--- src/rtl/vending_fsm_param.sv ---
// -----------------------------------------------------------------------------
// vending_fsm_param
// Parametrised vending-machine controller. It accumulates credit from three
// coin denominations and checks a selection against a per-product price table.
// A successful selection produces a one-cycle vend strobe, and any remaining
// credit is then paid back one unit per tick. Cancel and an inactivity timeout
// both trigger a full refund. Runs on a single clock, with `tick` as the slow
// pacing enable.
//
// Ports
//   clk              system clock, rising edge
//   rst_n            asynchronous active-low reset
//   tick             one-cycle enable pacing change payout and timeout
//   coin/coin_valid  denomination code (00 none, 01=1, 10=2, 11=5) + strobe
//   sel/sel_valid    product index + strobe
//   cancel           refund request
//   vend_valid       one-cycle dispense strobe; vend_prod is the product
//   change_pulse     one-cycle pulse per unit of credit returned
//   coin_reject      one-cycle pulse, coin not accepted
//   err_insufficient one-cycle pulse, selection refused
//   credit           current credit
//   busy             high while vending or paying change
// -----------------------------------------------------------------------------
module vending_fsm_param #(
  parameter int N_PROD        = 4,
  parameter int CREDIT_W      = 5,
  parameter int MAX_CREDIT    = 20,
  parameter logic [N_PROD*CREDIT_W-1:0] PRICES = {5'd10, 5'd8, 5'd6, 5'd4},
  parameter int TIMEOUT_TICKS = 15,
  localparam int SEL_W        = $clog2(N_PROD)
) (
  input  logic                clk,
  input  logic                rst_n,
  input  logic                tick,
  input  logic [1:0]          coin,
  input  logic                coin_valid,
  input  logic [SEL_W-1:0]    sel,
  input  logic                sel_valid,
  input  logic                cancel,
  output logic                vend_valid,
  output logic [SEL_W-1:0]    vend_prod,
  output logic                change_pulse,
  output logic                coin_reject,
  output logic                err_insufficient,
  output logic [CREDIT_W-1:0] credit,
  output logic                busy
);

  typedef enum logic [1:0] {
    ST_IDLE   = 2'd0,
    ST_CREDIT = 2'd1,
    ST_VEND   = 2'd2,
    ST_CHANGE = 2'd3
  } state_t;

  state_t              r_state, w_state_next;
  logic [CREDIT_W-1:0] r_credit, w_credit_next;
  logic [7:0]          r_tmo, w_tmo_next;
  logic [SEL_W-1:0]    r_vend_prod, w_vend_prod_next;
  logic                r_vend_valid, w_vend_valid_next;
  logic                r_change_pulse, w_change_pulse_next;
  logic                r_coin_reject, w_coin_reject_next;
  logic                r_err, w_err_next;
  logic                r_busy, w_busy_next;

  // Price table unpacked from the flat parameter vector.
  logic [CREDIT_W-1:0] w_price_tab [N_PROD];
  genvar gi;
  generate
    for (gi = 0; gi < N_PROD; gi++) begin : g_price
      assign w_price_tab[gi] = PRICES[gi*CREDIT_W +: CREDIT_W];
    end
  endgenerate

  logic                w_sel_ok;
  logic [CREDIT_W-1:0] w_price;
  logic                w_coin_present;
  logic [CREDIT_W-1:0] w_coin_val;
  logic [CREDIT_W:0]   w_sum;
  logic                w_coin_fits;

  // With a non-power-of-two N_PROD the select field can encode missing products.
  assign w_sel_ok = (32'(sel) < N_PROD);
  assign w_price  = w_sel_ok ? w_price_tab[sel] : '0;

  assign w_coin_present = coin_valid && (coin != 2'b00);

  always_comb begin
    w_coin_val = '0;
    case (coin)
      2'b01:   w_coin_val = CREDIT_W'(1);
      2'b10:   w_coin_val = CREDIT_W'(2);
      2'b11:   w_coin_val = CREDIT_W'(5);
      default: w_coin_val = '0;
    endcase
  end

  // One extra bit so an over-ceiling sum is detected rather than wrapped.
  assign w_sum       = {1'b0, r_credit} + {1'b0, w_coin_val};
  assign w_coin_fits = (w_sum <= (CREDIT_W+1)'(MAX_CREDIT));

  always_comb begin
    w_state_next        = r_state;
    w_credit_next       = r_credit;
    w_tmo_next          = r_tmo;
    w_vend_prod_next    = r_vend_prod;
    w_vend_valid_next   = 1'b0;
    w_change_pulse_next = 1'b0;
    w_coin_reject_next  = 1'b0;
    w_err_next          = 1'b0;

    case (r_state)
      ST_IDLE: begin
        if (w_coin_present) begin
          w_credit_next = w_coin_val;
          w_tmo_next    = '0;
          w_state_next  = ST_CREDIT;
        end
      end

      ST_CREDIT: begin
        // Priority cancel > selection > coin; losers are dropped silently.
        if (cancel) begin
          w_tmo_next   = '0;
          w_state_next = ST_CHANGE;
        end else if (sel_valid) begin
          w_tmo_next = '0;
          if (!w_sel_ok || (r_credit < w_price)) begin
            w_err_next = 1'b1;
          end else begin
            w_credit_next     = r_credit - w_price;
            w_vend_prod_next  = sel;
            w_vend_valid_next = 1'b1;
            w_state_next      = ST_VEND;
          end
        end else if (w_coin_present && w_coin_fits) begin
          w_credit_next = w_sum[CREDIT_W-1:0];
          w_tmo_next    = '0;
        end else begin
          if (w_coin_present) begin
            w_coin_reject_next = 1'b1;
          end
          if (tick) begin
            if (r_tmo == 8'(TIMEOUT_TICKS - 1)) begin
              w_tmo_next   = '0;
              w_state_next = ST_CHANGE;
            end else begin
              w_tmo_next = r_tmo + 8'd1;
            end
          end
        end
      end

      ST_VEND: begin
        w_state_next = (r_credit != '0) ? ST_CHANGE : ST_IDLE;
      end

      ST_CHANGE: begin
        if (w_coin_present) begin
          w_coin_reject_next = 1'b1;
        end
        if (r_credit == '0) begin
          w_state_next = ST_IDLE;
        end else if (tick) begin
          w_credit_next       = r_credit - CREDIT_W'(1);
          w_change_pulse_next = 1'b1;
          if (r_credit == CREDIT_W'(1)) begin
            w_state_next = ST_IDLE;
          end
        end
      end

      default: w_state_next = ST_IDLE;
    endcase

    w_busy_next = (w_state_next == ST_VEND) || (w_state_next == ST_CHANGE);
  end

  always_ff @(posedge clk or negedge rst_n) begin
    if (!rst_n) begin
      r_state        <= ST_IDLE;
      r_credit       <= '0;
      r_tmo          <= '0;
      r_vend_prod    <= '0;
      r_vend_valid   <= 1'b0;
      r_change_pulse <= 1'b0;
      r_coin_reject  <= 1'b0;
      r_err          <= 1'b0;
      r_busy         <= 1'b0;
    end else begin
      r_state        <= w_state_next;
      r_credit       <= w_credit_next;
      r_tmo          <= w_tmo_next;
      r_vend_prod    <= w_vend_prod_next;
      r_vend_valid   <= w_vend_valid_next;
      r_change_pulse <= w_change_pulse_next;
      r_coin_reject  <= w_coin_reject_next;
      r_err          <= w_err_next;
      r_busy         <= w_busy_next;
    end
  end

  assign vend_valid       = r_vend_valid;
  assign vend_prod        = r_vend_prod;
  assign change_pulse     = r_change_pulse;
  assign coin_reject      = r_coin_reject;
  assign err_insufficient = r_err;
  assign credit           = r_credit;
  assign busy             = r_busy;

endmodule

--- config.mk ---
export PLATFORM = ihp-sg13g2
export DESIGN_NAME = vending_fsm_param
export DESIGN_NICKNAME = d
export VERILOG_FILES = /design/src/rtl/vending_fsm_param.sv
export SDC_FILE = /design/constraint.sdc
export NUM_CORES = 1
export LEC_CHECK = 0
export BUFFER_PORTS_ARGS = -buffer_cell sg13g2_buf_2
export CAP_MARGIN = 10
export CORE_UTILIZATION = 40
export CTS_BUF_LIST = sg13g2_buf_8
export CTS_CLUSTER_DIAMETER = 200
export DETAILED_ROUTE_END_ITERATION = 10
export PLACE_DENSITY = 0.56
export RECOVER_POWER = 25
export REMOVE_ABC_BUFFERS = 1
export SLEW_MARGIN = 20
export SYNTH_ARGS = -nofsm -noshare
export SYNTH_HDL_FRONTEND = slang
export SYNTH_SLANG_ARGS = --single-unit
export TNS_END_PERCENT = 100
--- constraint.sdc ---
create_clock -name clk -period 2 [get_ports clk]
set_input_delay 0.2 -clock clk [delete_from_list [all_inputs] [get_ports clk]]
set_output_delay 0.2 -clock clk [all_outputs]
set_load 0.01 [all_outputs]
---- After elaboration in Yosys (flattened, before gate mapping) ----
Cells that the tools add are included.
cells by class
  bitwise operators ....................... 3
  $lt $le $gt $ge ......................... 3
  equality and inequality tests ........... 17
  reduce and logical (&&, ||, !) cells .... 12
  add/sub/neg operators ................... 4
  multiplexer cells ....................... 47
operators with widths
  cell                 count
  $mux 8               6
  $mux 5               9
  $mux 2               11
  $pmux 8 s2           1
  $mux 1               15
  $pmux 5 s3           1
  $eq 2x2->1 const B   6
  $bmux 5 s2           1
  $pmux 3 s3           1
  $add 8x1->8 const B  1
  $eq 8x4->1 const B   1
  $ne 2x2->1 const B   4
  $pmux 2 s4           1
  $reduce_and 7->1     1
  $add 5x5->6          1
  $le 6x5->1 const B   1
  $ne 3x3->1 const B   2
  $eq 5x1->1 const B   1
  $logic_not 5->1      1
  $lt 5x5->1           1
  $ne 5x5->1 const B   1
  $reduce_bool 5->1    1
  $sub 5x1->5 const B  1
  $sub 5x5->5          1
  other kinds (12)     16
storage, ports and cells
  bits in registers ....................... 22
  input bits .............................. 10
  output and inout port bits .............. 12
  logic and storage cells ................. 95

---- Longest topological paths before layout ----
Gate-level depths: netlist (run 1).
  depth after elaboration ................. 11
  gate-level depth with buffers ........... 9
  gate-level depth less buffers ........... 6

---- Worst setup path after synthesis (run 1) ----
No wires, ideal clock.
  kind .................................... reg-to-reg
  start ................................... register r_credit[0], in the netlist credit[0]
  end ..................................... register r_tmo[0]
  library setup time ...................... 0.117 ns
  stages on the path, launching flop included .. 10
  slack ................................... 0.730 ns
  period minus slack after synthesis ...... 1.270 ns
  buffers on the path ..................... 3
  data required time ...................... 1.883 ns
  arrival time ............................ 1.153 ns
  cell sequence ........................... dfrbpq_1 buf_8 and2_1 nor3_1 or4_2 a21o_1 buf_4 buf_8 nor4_2 a21o_1
on the way
  cells in the longest elaborated chain, start to end .. 7
  elaborated cells on any way between the ends .. 9
  classes of those cells .................. add/sub: 1; order compare: 1; eq/ne: 1; mux: 4; reduce/logical: 2
ends and longest elaborated chain
  item                    line  text
  start, declared         57    logic [CREDIT_W-1:0] r_credit, w_credit_next;
  start signal, assigned  192   r_credit <= w_credit_next;
  $add 5x5->6 (*)         99    assign w_sum = {1'b0, r_credit} + {1'b0, w_coin_val};
  $le 6x5->1 (*)          100   assign w_coin_fits = (w_sum <= (CREDIT_W+1)'(MAX_CREDIT));
  $logic_and 1x1->1 (*)   136   end else if (w_coin_present && w_coin_fits) begin
  $mux 8                  136
  $mux 8                  126   end else if (sel_valid) begin
  $mux 8                  123   if (cancel) begin
  $pmux 8 s2              112   case (r_state)
  end signal, assigned    193   r_tmo <= w_tmo_next;
  end, declared           58    logic [7:0] r_tmo, w_tmo_next;
Mark *: on every way between the ends. The rest lies on a longest branch, timed or not.
A chain may end at the register's enable or synchronous reset.

---- Worst setup path after layout (run 1) ----
  start ................................... register r_credit[1], in the netlist credit[1]
  end ..................................... register r_tmo[7]
The elaborated chain is that of the path after synthesis.

==> flow_summary.yaml, run 1 <==
floorplanning:
  ios: 22
  rows: 22
  nWellTaps: 0
  initial_core_util: 0.410
  dieArea_um2: 14400
  dieWidth_um: 120
  die_y_um: 120
  core_um2: 7030
route:
  wl_metal3_um: 2840
  drtAntennaViolNets: 0
  firstDrtPassIters: 4
  routed_wl_um: 6340
  wl_metal4_um: 219
  vias: 1626
  drt-vias-per-instance: 6.86
  wl_per_cell_um: 26.7
  top_layer: "Metal4"
  wl_metal2_um: 3280
  drtIter0Drc: 148
  drc: 0
sta:
  hold_violations: 0
  fin_skew_ns: 0.00473
  slew_viol_final: 0
  fin_crit_sh: 0.783
  finalSetupViolCount: 0
  maxSlewHeadroom: 0.866
  worst_pin_slew_ns: 0.336
  fmax_mhz: 639
  drv_fanout: 0
  fin_setup_tns_ns: 0
  rsz0062_at_grt: "false"
  min_period_ns: 1.57
clock_tree:
  cts_buffers: 5
  htreeDepth: 2
  clockRootBuffer: "buf_8"
  clk_pin_slew_ns: 0.03
  cts_resized: 0
  insertion_delay_ns: 0.14
  cts.sinks: 21
  postCtsSetupBuffers: 0
  ctsHoldBuffers: 0
  clockBufferDepth: 2
  cts_tree: "built"
layout:
  postLayoutCoreUtil: 0.448
  fin_cells: 237
  antenna_cells: 0
  final_common_cell: "o21ai_1"
  drive_gt1_frac: 0.0970
  layout_common_cells: "o21ai_1, buf_1, dfrbpq_1"
  area_growth_pct: 9.20
  nets: 246
  nFillCells: 453
yosys:
  postSynthCellCount: 204
  avgSynthCellArea_um2: 14.1
  ys_warn_count: 1
  synth_cell_type_count: 31
  synth-main-ff-cell: "dfrbpq_1"
  syn_area_um2: 2880
  seq_area_frac_synth: 0.357
  synth-seq-cells: 21
hold_path:
  hp-start: "cancel"
  holdPathEnd: "err_insufficient"
  min_path_type: "in2reg"
  hold_depth: 2
outcome:
  outcome: "finished clean"
worst_setup_path:
  worstPathRequired_ns: 2.03
  crit_fanout: 8
  rrSetupSlack_ns: 0.43
  worstSetupPathType: "reg2reg"
  start_kind: "register"
  reg2reg_to: "r_tmo[7]"
  worstRegToRegCells: 8
  r2r-start: "credit[1]"
  end_kind: "register"
  cp.arrival_ns: 1.59
flow_run:
  cap_violations: 0
placed_design:
  gp_congestion: 0.502
  port_buffers: 21
  dp_hpwl_um: 4830
  dp.cells: 229
power:
  ir_drop_uv: 6260
  p_leak_nw: 252
  powerDensity_nw_per_um2: 565
  power_w: 0.00178
grt:
  grt_pass1_wl_um: 10400
  grt_pass1_vias: 1642
  overflow: 0
  antenna_found_initial: 0
  grt.total_usage: 0.0644
  grt_max_degree: 9
==> critical path, stage by stage, from the launching register on <==
cell      delay (ns)
dfrbpq_1        0.22
buf_1           0.18
and2_1          0.15
nor3_1          0.05
or4_2           0.26
a21o_1          0.19
buf_1           0.14
o21ai_1         0.13
a21o_1          0.12
==> per-stage QoR <==
| step | hold slack, ns | worst slack (ns) | instance area, um^2 |
|---|---|---|---|
| global placement | 0.310 | 0.503 | 3020 |
| detailed placement | 0.313 | 0.468 | 3020 |
| global route | 0.224 | 0.316 | 3140 |
| finish | 0.227 | 0.435 | 3140 |
| floorplan | 0.256 | 0.636 | 2720 |
| CTS | 0.218 | 0.454 | 3160 |
==> kinds of logic (layout without fill, tap and decap cells) <==
logic type / Yosys count / after routing / share of synthesized area
simple gates: 90 / 90 / 0.296
buf+inv: 22 / 55 / 0.0756
xor+xnor: 3 / 3 / 0.0151
flops: 21 / 21 / 0.357
mux: 4 / 4 / 0.0252
compound gates: 64 / 64 / 0.231
==> layer usage <==
| layer | global-route usage | vias up |
|---|---|---|
| Metal3 | 0.0972 | 47 |
| Metal4 | 0.00200 | 0 |
| Metal5 | 0 | - |
| Metal2 | 0.167 | 777 |
| Metal1 | - | 802 |
==> synthesized netlist by cell type, types with 3 or more instances <==
cell / number / area (um^2)
or2_1: 5 / 45.4
nor2_1: 16 / 116
nand3_1: 5 / 45.4
nand2b_1: 10 / 90.7
a221oi_1: 3 / 43.5
nand4_1: 5 / 54.4
o21ai_1: 25 / 227
buf_1: 5 / 36.3
buf_8: 4 / 94.3
dfrbpq_1: 21 / 1030
a22oi_1: 5 / 54.2
a21oi_1: 15 / 136
nand2_1: 9 / 65.3
nor2b_1: 7 / 63.5
a21o_1: 15 / 191
nor3_1: 9 / 81.6
and2_1: 8 / 72.6
and3_1: 5 / 63.5
inv_1: 10 / 54.4
nand3b_1: 4 / 50.8
mux2_1: 4 / 72.6
==> report_power, final <==
part / total, W / internal [W] / switching [W]
clock: 0.000310 / 0.000189 / 0.000120
sequential: 0.000783 / 0.000714 / 0.0000686
combinational: 0.000685 / 0.000292 / 0.000394
==> flip-flops by register name, summed over array words and instances, names as in the netlist <==
| register | count |
|---|---|
| r_tmo | 8 |
| credit | 5 |
| vend_prod | 2 |
| busy | 1 |
| change_pulse | 1 |
| coin_reject | 1 |
| err_insufficient | 1 |
| r_state | 1 |
| vend_valid | 1 |
==> cell type report <==
type,count,area (um^2),share of cell area
multi-input combinational,161,1630,0.519
sequential,21,1030,0.327
timing repair buffer,37,294,0.0935
clock buffer,5,118,0.0375
inverter,10,54.4,0.0173
clock inverter,3,16.3,0.00519
==> how the worst max path moves through the flow <==
stage / depth (start not counted) / startpoint / to / slack, ns
4_1_cts: 8 / credit[1] / r_tmo[7] / 0.45
3_3_place_gp: 7 / sel[0] / credit[1] / 0.50
5_1_grt: 8 / credit[1] / r_tmo[7] / 0.32
6_report: 8 / credit[1] / r_tmo[7] / 0.43
2_1_floorplan: 6 / r_state[0] / r_tmo[6] / 0.64
3_5_place_dp: 8 / credit[1] / r_tmo[7] / 0.47
No activity file was read; power rests on OpenSTA's default activity.
==> inputs of run 2 (changes only) <==
- clock period: 2 -> 1.6 ns (I/O delays scaled with it)
==> flow_summary.yaml, run 2 (synthesized netlist as in run 1, its figures left out) <==
grt:
  grt_pass1_vias: 1609
  grt.total_usage: 0.0607
  grt_pass1_wl_um: 9780
  grt_max_degree: 9
  antenna_found_initial: 0
  overflow: 0
clock_tree:
  postCtsSetupBuffers: 0
  ctsHoldBuffers: 0
  clockBufferDepth: 2
  insertion_delay_ns: 0.14
  clk_pin_slew_ns: 0.03
  cts.sinks: 21
  clockRootBuffer: "buf_8"
  htreeDepth: 2
  cts_tree: "built"
  cts_resized: 0
  cts_buffers: 5
layout:
  postLayoutCoreUtil: 0.456
  layout_common_cells: "o21ai_1, buf_2, dfrbpq_1, buf_1, nor2_1"
  final_common_cell: "o21ai_1"
  area_growth_pct: 11.3
  largest_register: "r_tmo"
  antenna_cells: 0
  largest_reg_flops: 8
  drive_gt1_frac: 0.132
  nets: 252
floorplanning:
  dieWidth_um: 120
  rows: 22
  nWellTaps: 0
  dieArea_um2: 14400
  initial_core_util: 0.410
  core_um2: 7030
  ios: 22
  die_y_um: 120
sta:
  rsz0062_at_grt: "false"
  worst_pin_slew_ns: 0.276
  drv_fanout: 0
  hold_violations: 0
  maxSlewHeadroom: 0.890
  min_period_ns: 1.50
  slew_viol_final: 0
  fin_ws_ns: 0.103
  finalSetupViolCount: 0
  fmax_mhz: 668
  fin_skew_ns: 0.00396
  fin_crit_sh: 0.936
  fin_setup_tns_ns: 0
placed_design:
  port_buffers: 21
  dp_hpwl_um: 4710
  dp_slack_ns: 0.0758
  gp_congestion: 0.505
route:
  wl_per_cell_um: 24.4
  wl_metal2_um: 3080
  wl_metal3_um: 2650
  routed_wl_um: 5930
  firstDrtPassIters: 4
  drtAntennaViolNets: 0
  drtIter0Drc: 100
  drc: 0
  vias: 1604
  wl_metal4_um: 200
  drt-vias-per-instance: 6.60
worst_setup_path:
  start_kind: "register"
  cp_cell_sequence: "buf_2 -> and2_1 -> nor3_1 -> or4_2 -> a21o_2 -> buf_1 -> o21ai_1 -> a21o_1"
  crit_fanout: 7
  worstSetupPathType: "reg2reg"
  cp.arrival_ns: 1.52
  path_buf_inv: 2
  worstPathRequired_ns: 1.62
  end_kind: "register"
  crit_family: "compound AO/OA/AOI/OAI gates"
  crit_slowest_cell: "or4_2"
  crit_path_max_incr_delay_ns: 0.26
hold_path:
  min_path_type: "in2reg"
power:
  p_leak_nw: 249
  ir_drop_uv: 5890
  powerDensity_nw_per_um2: 697
outcome:
  outcome: "finished clean"
flow_run:
  cap_violations: 0
## run 2: power by group
group          internal (W)  total [W]  switching [W]
clock network      0.000236   0.000381       0.000145
registers          0.000893   0.000989      0.0000963
logic              0.000390   0.000864       0.000473
## run 2: stage by stage
step	area, um^2	power (W)	hold slack (ns)	std cells
2_1_floorplan	2720	0.00153	0.216	192
3_3_place_gp	3070	0.00184	0.308	235
3_5_place_dp	3070	0.00185	0.309	235
4_1_cts	3200	0.00224	0.173	243
5_1_grt	3200	0.00238	0.174	243
6_report	3200	0.00223	0.181	243
## run 2: metal layers
metal	track usage	up-vias	part of all wire
Metal5	0	-	0
Metal1	-	815	-
Metal2	0.155	743	0.52
Metal3	0.0936	46	0.45
Metal4	0.00133	0	0.034
## run 2: path summary, 6_finish.rpt
kind                                    from                to  slack (ns)  depth (start not counted)
worst min-delay path                  cancel  err_insufficient        0.18                          2
worst max-delay path               credit[1]          r_tmo[6]        0.10                          8
worst max register to register     credit[1]          r_tmo[6]        0.10                          8
min in group asynchronous              rst_n              busy        0.29                          1
max in group asynchronous              rst_n          r_tmo[2]        1.00                          2
worst min register to register  vend_prod[1]      vend_prod[1]        0.32                          1
## run 2: cell type report
class | instances | area (um^2)
sequential | 21 | 1030
timing repair buffer | 43 | 352
inverter | 10 | 54.4
multi-input combinational | 161 | 1630
fill | 454 | 3820
clock inverter | 3 | 16.3
clock buffer | 5 | 118
## run 2: worst reg2reg max path, stage delays in order, from the launching register on
cell      delay, ns
dfrbpq_1       0.25
buf_2          0.13
and2_1         0.12
nor3_1         0.04
or4_2          0.26
a21o_2         0.19
buf_1          0.13
o21ai_1        0.12
a21o_1         0.13
==> inputs of run 3 (changes only) <==
- clock period: 1.6 -> 1.8 ns (I/O delays scaled with it)
==> flow_summary.yaml, run 3 (synthesized netlist as in run 1, its figures left out) <==
outcome:
  outcome: "finished clean"
sta:
  maxSlewHeadroom: 0.873
  worst_pin_slew_ns: 0.318
  rsz0062_at_grt: "false"
  fin_skew_ns: 0.00406
  fmax_mhz: 676
  min_period_ns: 1.48
  slew_viol_final: 0
  finalSetupViolCount: 0
  fin_crit_sh: 0.822
  fin_setup_tns_ns: 0
  hold_ws_ns: 0.199
  hold_violations: 0
  drv_fanout: 0
floorplanning:
  ios: 22
  dieArea_um2: 14400
  initial_core_util: 0.410
  nWellTaps: 0
  die_y_um: 120
  core_um2: 7030
  dieWidth_um: 120
  rows: 22
route:
  drtAntennaViolNets: 0
  wl_metal4_um: 223
  routed_wl_um: 5930
  vias: 1595
  drt-vias-per-instance: 6.73
  wl_metal3_um: 2790
  firstDrtPassIters: 4
  drtIter0Drc: 51
  wl_per_cell_um: 25.0
  drc: 0
  wl_metal2_um: 2920
worst_setup_path:
  cp.arrival_ns: 1.47
  crit_fanout: 8
  start_kind: "register"
  worstSetupPathType: "reg2reg"
  rrSetupSlack_ns: 0.32
  end_kind: "register"
  worstPathRequired_ns: 1.80
clock_tree:
  cts_resized: 0
  cts_tree: "built"
  cts.sinks: 21
  clockBufferDepth: 2
  clk_pin_slew_ns: 0.03
  ctsHoldBuffers: 0
  postCtsSetupBuffers: 0
  clockRootBuffer: "buf_8"
  htreeDepth: 2
  cts_buffers: 5
  insertion_delay_ns: 0.14
grt:
  antenna_found_initial: 0
  grt_pass1_vias: 1555
  grt.total_usage: 0.0600
  overflow: 0
  grt_pass1_wl_um: 9630
  grt_max_degree: 9
power:
  powerDensity_nw_per_um2: 624
  ir_drop_uv: 5770
  p_leak_nw: 250
layout:
  nets: 246
  largest_register: "r_tmo"
  layout_common_cells: "o21ai_1, dfrbpq_1, buf_1"
  antenna_cells: 0
  area_growth_pct: 9.45
  nFillCells: 464
  largest_reg_flops: 8
  drive_gt1_frac: 0.114
  postLayoutCoreUtil: 0.449
  final_common_cell: "o21ai_1"
placed_design:
  dp_hpwl_um: 4630
  port_buffers: 21
  gp_congestion: 0.501
hold_path:
  min_path_type: "in2reg"
flow_run:
  cap_violations: 0
==> run 3: cell types whose count changed in the layout (fill, tap and decap cells not counted), sizes merged <==
cell,change
buf,-6
==> run 3: worst paths after layout <==
path                         startpoint  cells after the start               end
max                           credit[1]                      6         credit[1]
max in group asynchronous         rst_n                      2          r_tmo[2]
min                              cancel                      2  err_insufficient
max reg2reg                   credit[1]                      6         credit[1]
min reg2reg                vend_prod[0]                      1      vend_prod[0]
min in group asynchronous         rst_n                      1              busy
==> run 3: per-layer routing <==
layer,vias up,global-route usage,share of wire
Metal1,806,-,-
Metal2,740,0.146,0.49
Metal3,49,0.0992,0.47
Metal4,0,0.000333,0.038
Metal5,-,0,0
==> run 3: final cells by class <==
cell class              instances  area, um^2  area share
clock buffers                   5         118      0.0374
clock inverters                 3        16.3     0.00518
inverters                      10        54.4      0.0173
multi-input cells             161        1630       0.518
flip-flops and latches         21        1030       0.326
repair buffers                 37         301      0.0956
==> run 3: report_power, final <==
part	total (W)	switching, W	internal [W]
Clock	0.000341	0.000130	0.000210
Combinational	0.000751	0.000420	0.000331
Sequential	0.000876	0.0000823	0.000793
Total	0.00197	0.000632	0.00133
==> run 3: worst max-delay path, cell delays in order, from the launching register on <==
cell and delay [ns]:
dfrbpq_1 0.26, nor2b_1 0.10, o21ai_1 0.22, a21o_1 0.22, nand4_1 0.29, nand2_1 0.10
nand4_1 0.14
==> run 3: per-stage QoR <==
step	worst slack, ns	cell area, um^2	cells	power (W)
2_1_floorplan	0.436	2720	192	0.00136
3_3_place_gp	0.312	3020	229	0.00163
3_5_place_dp	0.325	3020	229	0.00163
4_1_cts	0.323	3160	237	0.00199
5_1_grt	0.148	3150	237	0.00210
6_report	0.321	3150	237	0.00197
